`src/rtl/keep_talking_pkg.sv`:
```
// Shared definitions for the bomb-game blocks: strike FSM encodings, default
// limits and a small popcount helper.
package keep_talking_pkg;

    typedef enum logic [1:0] {
        ARMED    = 2'd0,
        EXPLODED = 2'd1,
        HALTED   = 2'd2
    } state_t;

    localparam int MAX_STRIKES_DEF  = 3;
    localparam int FLASH_CYCLES_DEF = 25000000;

    function automatic logic [3:0] popcount8(input logic [7:0] v);
        logic [3:0] c;
        c = 4'd0;
        for (int i = 0; i < 8; i++) begin
            c = c + {3'd0, v[i]};
        end
        return c;
    endfunction

endpackage

```
`src/rtl/pulse_stretch.sv`:
```
// Retriggerable pulse stretcher: a trigger loads CYCLES into a down-counter and
// the registered level output stays high while the counter is nonzero.
module pulse_stretch #(
    parameter int CYCLES = 25000000,
    parameter int CW     = $clog2(CYCLES + 1)
) (
    input  logic clock_i,
    input  logic reset_i,
    input  logic trig_i,
    output logic pulse_o
);

    logic [CW-1:0] cnt_q;
    logic [CW-1:0] cnt_d;
    logic          pulse_q;

    // Next count: reload on trigger, otherwise count down to zero and hold.
    always_comb begin
        cnt_d = cnt_q;
        if (trig_i) begin
            cnt_d = CW'(CYCLES);
        end else if (cnt_q != '0) begin
            cnt_d = cnt_q - CW'(1);
        end else begin
            cnt_d = cnt_q;
        end
    end

    // Counter and output register, synchronous active-low reset.
    always_ff @(posedge clock_i) begin
        if (!reset_i) begin
            cnt_q   <= '0;
            pulse_q <= 1'b0;
        end else begin
            cnt_q   <= cnt_d;
            pulse_q <= (cnt_d != '0);
        end
    end

    assign pulse_o = pulse_q;

endmodule

```
`src/rtl/strike_tracker.sv`:
```
// Counts rising-edge strikes from the puzzle modules, saturates at MAX_STRIKES
// and raises a sticky explode_strike; game_over freezes the tracker.
module strike_tracker
    import keep_talking_pkg::*;
#(
    parameter int NUM_MODULES  = 4,
    parameter int MAX_STRIKES  = MAX_STRIKES_DEF,
    parameter int FLASH_CYCLES = FLASH_CYCLES_DEF,
    parameter int CNT_W        = 3
) (
    input  logic                   clock,
    input  logic                   reset,
    input  logic [NUM_MODULES-1:0] strike_req,
    input  logic                   game_over,
    output logic [CNT_W-1:0]       strike_count,
    output logic                   explode_strike,
    output logic                   strike_flash,
    output logic [1:0]             state_dbg
);

    // Wide enough for count + up to eight simultaneous strikes without wrapping.
    localparam int SUM_W = (CNT_W + 1 > 4) ? CNT_W + 1 : 4;

    state_t                 state_q;
    logic [NUM_MODULES-1:0] prev_q;
    logic [CNT_W-1:0]       count_q;
    logic                   explode_q;

    logic [NUM_MODULES-1:0] rise_s;
    logic [3:0]             n_s;
    logic [SUM_W-1:0]       sum_s;
    logic [CNT_W-1:0]       sat_s;
    logic                   accept_s;

    // Edge detect, strike popcount and saturating next count.
    always_comb begin
        rise_s = strike_req & ~prev_q;
        n_s    = popcount8(8'(rise_s));
        sum_s  = SUM_W'(count_q) + SUM_W'(n_s);
        if (sum_s >= SUM_W'(MAX_STRIKES)) begin
            sat_s = CNT_W'(MAX_STRIKES);
        end else begin
            sat_s = sum_s[CNT_W-1:0];
        end
        accept_s = (state_q == ARMED) && !game_over && (n_s != 4'd0);
    end

    // Strike FSM with registered count and explode outputs.
    always_ff @(posedge clock) begin
        if (!reset) begin
            state_q   <= ARMED;
            prev_q    <= '1;
            count_q   <= '0;
            explode_q <= 1'b0;
        end else begin
            prev_q <= strike_req;
            case (state_q)
                ARMED: begin
                    if (game_over) begin
                        state_q <= HALTED;
                    end else if (accept_s) begin
                        count_q <= sat_s;
                        if (sat_s == CNT_W'(MAX_STRIKES)) begin
                            explode_q <= 1'b1;
                            state_q   <= EXPLODED;
                        end else begin
                            state_q <= ARMED;
                        end
                    end else begin
                        state_q <= ARMED;
                    end
                end
                EXPLODED: begin
                    explode_q <= 1'b1;
                    state_q   <= EXPLODED;
                end
                HALTED: begin
                    explode_q <= 1'b0;
                    state_q   <= HALTED;
                end
                default: begin
                    state_q   <= ARMED;
                    explode_q <= 1'b0;
                end
            endcase
        end
    end

    pulse_stretch #(
        .CYCLES (FLASH_CYCLES)
    ) u_flash (
        .clock_i (clock),
        .reset_i (reset),
        .trig_i  (accept_s),
        .pulse_o (strike_flash)
    );

    assign strike_count   = count_q;
    assign explode_strike = explode_q;
    assign state_dbg      = state_q;

endmodule

```
`config.mk`:
```
export PLATFORM = ihp-sg13g2
export DESIGN_NAME = strike_tracker
export DESIGN_NICKNAME = d
export VERILOG_FILES = /design/src/rtl/keep_talking_pkg.sv /design/src/rtl/pulse_stretch.sv /design/src/rtl/strike_tracker.sv
export SDC_FILE = /design/constraint.sdc
export NUM_CORES = 1
export LEC_CHECK = 0
export BUFFER_PORTS_ARGS = -buffer_cell sg13g2_buf_2
export CORE_MARGIN = 25
export CORE_UTILIZATION = 40
export DETAILED_ROUTE_END_ITERATION = 12
export MAX_ROUTING_LAYER = Metal4
export PLACE_DENSITY = 0.58
export SETUP_SLACK_MARGIN = 0.4
export SYNTH_ARGS = -nofsm -noshare
export SYNTH_HDL_FRONTEND = slang
export SYNTH_SLANG_ARGS = --single-unit
```
`constraint.sdc`:
```
create_clock -name clock -period 4.43 [get_ports clock]
set_input_delay 0.443 -clock clock [delete_from_list [all_inputs] [get_ports clock]]
set_output_delay 0.443 -clock clock [all_outputs]
set_load 0.1 [all_outputs]
```
==> results of run 1 <==
## layer usage
layer | global-route usage, % | vias up
Metal5 | - | -
Metal4 | 0 | 0
Metal3 | 6.80 | 18
Metal2 | 10.3 | 645
Metal1 | - | 816
## flip-flops by register name (all words and copies together), names as in the netlist
signal,count
u_flash.cnt_q,25
strike_count,2
explode_strike,1
u_flash.pulse_o,1
prev_q,4
state_dbg,2
## cell families after synthesis
| family | count (synthesis) | synth area share [%] |
|---|---|---|
| other | 2 | 0.433 |
| buffers and inverters | 17 | 3.25 |
| and+or+nand+nor | 93 | 26.3 |
| DFF | 35 | 51.2 |
| AOI/OAI and AO/OA | 47 | 13.5 |
| muxes | 1 | 0.596 |
| xor gates and xnor gates | 11 | 4.76 |
## through the flow
step                      hold slack, ns  std cells  instance area (µm²)
after floorplan                    0.295        240                 3600
after detailed placement           0.324        250                 3690
after CTS                          0.336        264                 3850
final                              0.332        264                 3850
after global placement             0.319        250                 3690
after global routing               0.351        264                 3850
## final cells by class
| cell class | instances | area [µm²] | area share, % |
|---|---|---|---|
| Clock buffer | 9 | 131 | 3.40 |
| Clock inverter | 5 | 27.2 | 0.708 |
| Inverter | 10 | 54.4 | 1.42 |
| Multi-Input combinational cell | 152 | 1510 | 39.3 |
| Sequential cell | 35 | 1710 | 44.6 |
| Tie cell | 36 | 261 | 6.79 |
| Timing Repair Buffer | 17 | 145 | 3.77 |
## cells in the mapped netlist, drive strengths merged, types with 2 or more instances
library cell | instances | area share, %
nor4 | 11 | 4.5
xor2 | 5 | 2.2
and3 | 2 | 0.76
o21ai | 18 | 4.9
nand3 | 5 | 1.4
inv | 10 | 1.6
nor2b | 8 | 2.2
nand2 | 12 | 2.7
or4 | 3 | 1.3
nor3 | 9 | 2.7
a21oi | 25 | 7.1
dfrbpq | 35 | 51
buf | 7 | 1.6
nor2 | 24 | 5.2
or2 | 4 | 1.1
and4 | 2 | 0.87
xnor2 | 6 | 2.6
a21o | 2 | 0.76
nand2b | 10 | 2.7
## worst max-delay path by stage
stage	end	start
after detailed placement	u_flash.cnt_q[5]	strike_req[2]
after global routing	u_flash.pulse_o	u_flash.cnt_q[0]
after global placement	u_flash.cnt_q[5]	strike_req[2]
after CTS	u_flash.pulse_o	u_flash.cnt_q[0]
final	u_flash.pulse_o	u_flash.cnt_q[0]
after floorplan	u_flash.pulse_o	strike_req[2]
## where the power goes
group          switching [µW]  total, µW  internal, µW
clock network            74.7        153          77.7
logic                     166        293           127
registers                51.7        580           528
total                     292       1030           733
==> flow_summary.toml, run 1 <==
[outcome]
run_status = "completed"

[placement]
dp_hpwl_um = 4190
gp_congestion = 0.570
port_buffers = 12
dp_slack_ns = 2.63

[floorplan]
floorplan.die_area_um2 = 20000
fp.dieW_um = 142
fp.coreArea_um2 = 7890
n_tap_cell = 0
initial_core_util_pct = 42.5
die_y_um = 142
io_pins = 14
rows = 23

[synthesis]
syn_inst = 206
syn_avg_cell_area_um2 = 16.3
ys_ff_latch = 35
ys_seq_area_share_pct = 51.2
ys.flop_type = "dfrbpq_1"
yosys_warnings = 1
ys_types = 33
syn_area_um2 = 3350

[critical_path]
required_ns = 4.54
cp_num_buf_inv = 0
rr_worst_depth = 7
worst_ep_arrival_time_ns = 1.82
worstReg2RegStart = "u_flash.cnt_q[0]"
cp-end-kind = "flop"
worst-path-stages = 7
r2r-end = "u_flash.pulse_o"
path_max_fanout = 6
path_delay_family = "simple AND/OR/NAND/NOR gates"
worstPathCellList = "nor4_2, nand2_1, nor3_1, mux2_2, nor4_2, and4_1, a21oi_2"
criticalPathCategory = "flop to flop"
cpPeakStageDelay_ns = 0.29
slowest_stage = "nand2_1"
crit_top_cell = "nor4_2"
rrSetupSlack_ns = 2.72
start_kind = "flop"

[drt]
viasPerCell = 5.60
wl_metal3_um = 2520
wl_metal2_um = 2870
drt_iter0_markers = 72
firstDrtPassIters = 4
wl_per_cell_um = 20.8
top_layer_used = "Metal4"
route.detailed.drc = 0
vias = 1479
wl_metal4_um = 85
wl_um = 5480
antenna_left = 0

[cells_and_area]
final_nets = 268
post-route-util_pct = 48.8
syn2layout_area_growth_pct = 14.8
num_antenna_cells = 0
drive_gt1_share_pct = 11.4
fillers = 487
final_cell_mix = "dfrbpq_1, tiehi, nor2_1"

[clocking]
root_buffer = "buf_4"
path_clk_slew_ns = 0.04
cts_buffers = 9
clock_path_buffers = 2
tritoncts = "built"
cts_hold_buf = 0
clock-sinks = 35
clkLatencyLatePin_ns = 0.22
cts_max_level = 3
postCtsResizedCells = 0
cts_setup_buffers = 0

[power_and_ir_drop]
powerDensity_nw_per_um2 = 267
irDropWorstVdd_uv = 2170
p_total_uw = 1030
p_leak_uw = 0.263

[worst_hold_path]
whs_path_depth = 1
min_from = "state_dbg[0]"
min_to = "state_dbg[1]"
hold_path_class = "flop to flop"

[sta]
hold_violations = 0
worst_pin_slew_ns = 0.446
rsz0062_at_grt = "false"
drv_fanout = 0
setup_tns_ns = 0
slew_viol_final = 0
setup_ws_ns = 2.72
fin_crit_sh_pct = 38.5
max_freq_mhz = 586
finalSetupViolCount = 0
fin_crit_ns = 1.71
relSlewSlack_pct = 82.2
skew_ns = 0.00386

[global_routing]
grt_antenna_before_repair = 0
grt_pass1_vias = 1526
grt_max_degree = 9
gr-total-overflow = 0
grt_usage_pct = 5.81
grt_pass1_wl_um = 9060

[flow_run]
maxCapViolCount = 0
Note: power is estimated with default switching activity, not from simulation.
==> inputs of run 2 (changes only) <==
==> constraint.sdc (replaced) <==
create_clock -name clock -period 1.6 [get_ports clock]
set_input_delay 0.16 -clock clock [delete_from_list [all_inputs] [get_ports clock]]
set_output_delay 0.16 -clock clock [all_outputs]
set_load 0.1 [all_outputs]
==> run 2 against run 1 <==
Compared with the run above: first-iteration DRC count grew 79%; cell count grew 18%; clock skew is essentially flat; via count grew 11%; design area grew 17%; highest routed layer unchanged.
==> flow_summary.toml, run 2 (same netlist as run 1, synthesis figures left out) <==
[power_and_ir_drop]
p_leak_uw = 0.229
powerDensity_nw_per_um2 = 742
irDropWorstVdd_uv = 7890

[cells_and_area]
largest_register = "u_flash.cnt_q"
num_antenna_cells = 0
reg_top3 = "u_flash.cnt_q (25), prev_q (4)"
syn2layout_area_growth_pct = 34.2
largest_reg_flops = 25
fin_area_um2 = 4500
final_cell_mix = "buf_1, tiehi, dfrbpq_1"
drive_gt1_share_pct = 29.2
final_nets = 314
final_common_cell = "buf_1"

[placement]
gp_congestion = 0.564
port_buffers = 12
postPlaceCellArea_um2 = 3770
dp_hpwl_um = 4200

[sta]
worst_pin_slew_ns = 0.222
drv_fanout = 0
max_freq_mhz = 723
slew_viol_final = 0
relSlewSlack_pct = 91.1
finalSetupViolCount = 0
setup_tns_ns = 0
fin_crit_ns = 1.38
fin_crit_sh_pct = 86.5
skew_ns = 0.00373
rsz0062_at_grt = "true"
hold_violations = 0

[drt]
drt_iter0_markers = 129
antenna_left = 0
viasPerCell = 5.28
wl_per_cell_um = 20.4
vias = 1647
firstDrtPassIters = 4
route.detailed.drc = 0
wl_um = 6360

[outcome]
run_status = "completed"

[critical_path]
cp-startpoint = "u_flash.cnt_q[8]"
required_ns = 1.71
worst_ep_arrival_time_ns = 1.49
worstReg2RegStart = "u_flash.cnt_q[8]"
cp-end-kind = "flop"
path_max_fanout = 5
criticalPathCategory = "flop to flop"
start_kind = "flop"

[global_routing]
grt_pass1_wl_um = 9580
grt_antenna_before_repair = 0
grt_usage_pct = 6.10
grt_max_degree = 9
grt_pass1_vias = 1590
gr-total-overflow = 0

[floorplan]
fp.coreArea_um2 = 7890
die_y_um = 142
fp.dieW_um = 142
n_tap_cell = 0
rows = 23
floorplan.die_area_um2 = 20000
io_pins = 14
initial_core_util_pct = 42.5

[worst_hold_path]
hold_path_class = "primary input to flop"
min_from = "strike_req[0]"

[clocking]
root_buffer = "buf_4"
path_clk_slew_ns = 0.04
clock-sinks = 35
tritoncts = "built"
cts_max_level = 3
clkLatencyLatePin_ns = 0.23
cts_buffers = 9
clock_path_buffers = 2

[flow_run]
maxCapViolCount = 0
-- run 2: cell types whose count changed in the layout (fill, tap and decap cells not counted), sizes merged --
cell / previous run / this run
buf: 26 / 74
-- run 2: stage by stage --
step | power [µW] | cells | util (%) | setup WS (ns) | hold WS [ns]
after floorplan | 2260 | 240 | - | 0.258 | 0.257
after global placement | 2490 | 259 | 47.8 | 0.0978 | 0.278
after detailed placement | 2480 | 259 | 47.8 | 0.108 | 0.280
after CTS | 3150 | 293 | 53.9 | 0.193 | 0.0856
after global routing | 3530 | 312 | 57.0 | 0.148 | 0.0725
final | 3340 | 312 | 57.0 | 0.216 | 0.0981
-- run 2: repair_timing --
action,CTS,global route
endpoints found under the hold margin,0,0
setup buffers,18,19
pin swaps,15,18
resized for setup,38,20
setup endpoints to repair,29,30
hold buffers,0,0
-- run 2: worst max-delay path: stages, from the launching register on --
cell      delay, ns
dfrbpq_2       0.21
or4_1          0.21
or4_1          0.20
nor3_2         0.11
mux2_2         0.21
nor4_2         0.09
and4_1         0.17
a21oi_2        0.06
-- run 2: path summary, 6_finish.rpt --
kind | end | slack [ns] | depth (start not counted)
worst max-delay path | u_flash.pulse_o | 0.22 | 7
worst min-delay path | prev_q[0] | 0.1 | 2
worst max register to register | u_flash.pulse_o | 0.22 | 7
worst min register to register | state_dbg[1] | 0.30 | 1
-- run 2: layer usage --
| layer | routed length, µm | global-route usage, % | vias up |
|---|---|---|---|
| Metal2 | 3620 | 11.4 | 705 |
| Metal1 | - | - | 914 |
| Metal3 | 2640 | 6.71 | 28 |
| Metal4 | 97 | 0 | 0 |
| Metal5 | 0 | - | - |
-- run 2: final cells by class --
type                       count  area, µm²
clock inverter                 5       27.2
fill                         464       3390
tie                           36        261
clock buffer                  11        145
sequential                    35       1730
timing repair buffer          63        546
inverter                      10       54.4
multi-input combinational    152       1730
-- run 2: report_power, final --
| part | switching (µW) | internal [µW] |
|---|---|---|
| clock network | 218 | 229 |
| logic | 658 | 606 |
| registers | 148 | 1480 |
| total | 1020 | 2310 |
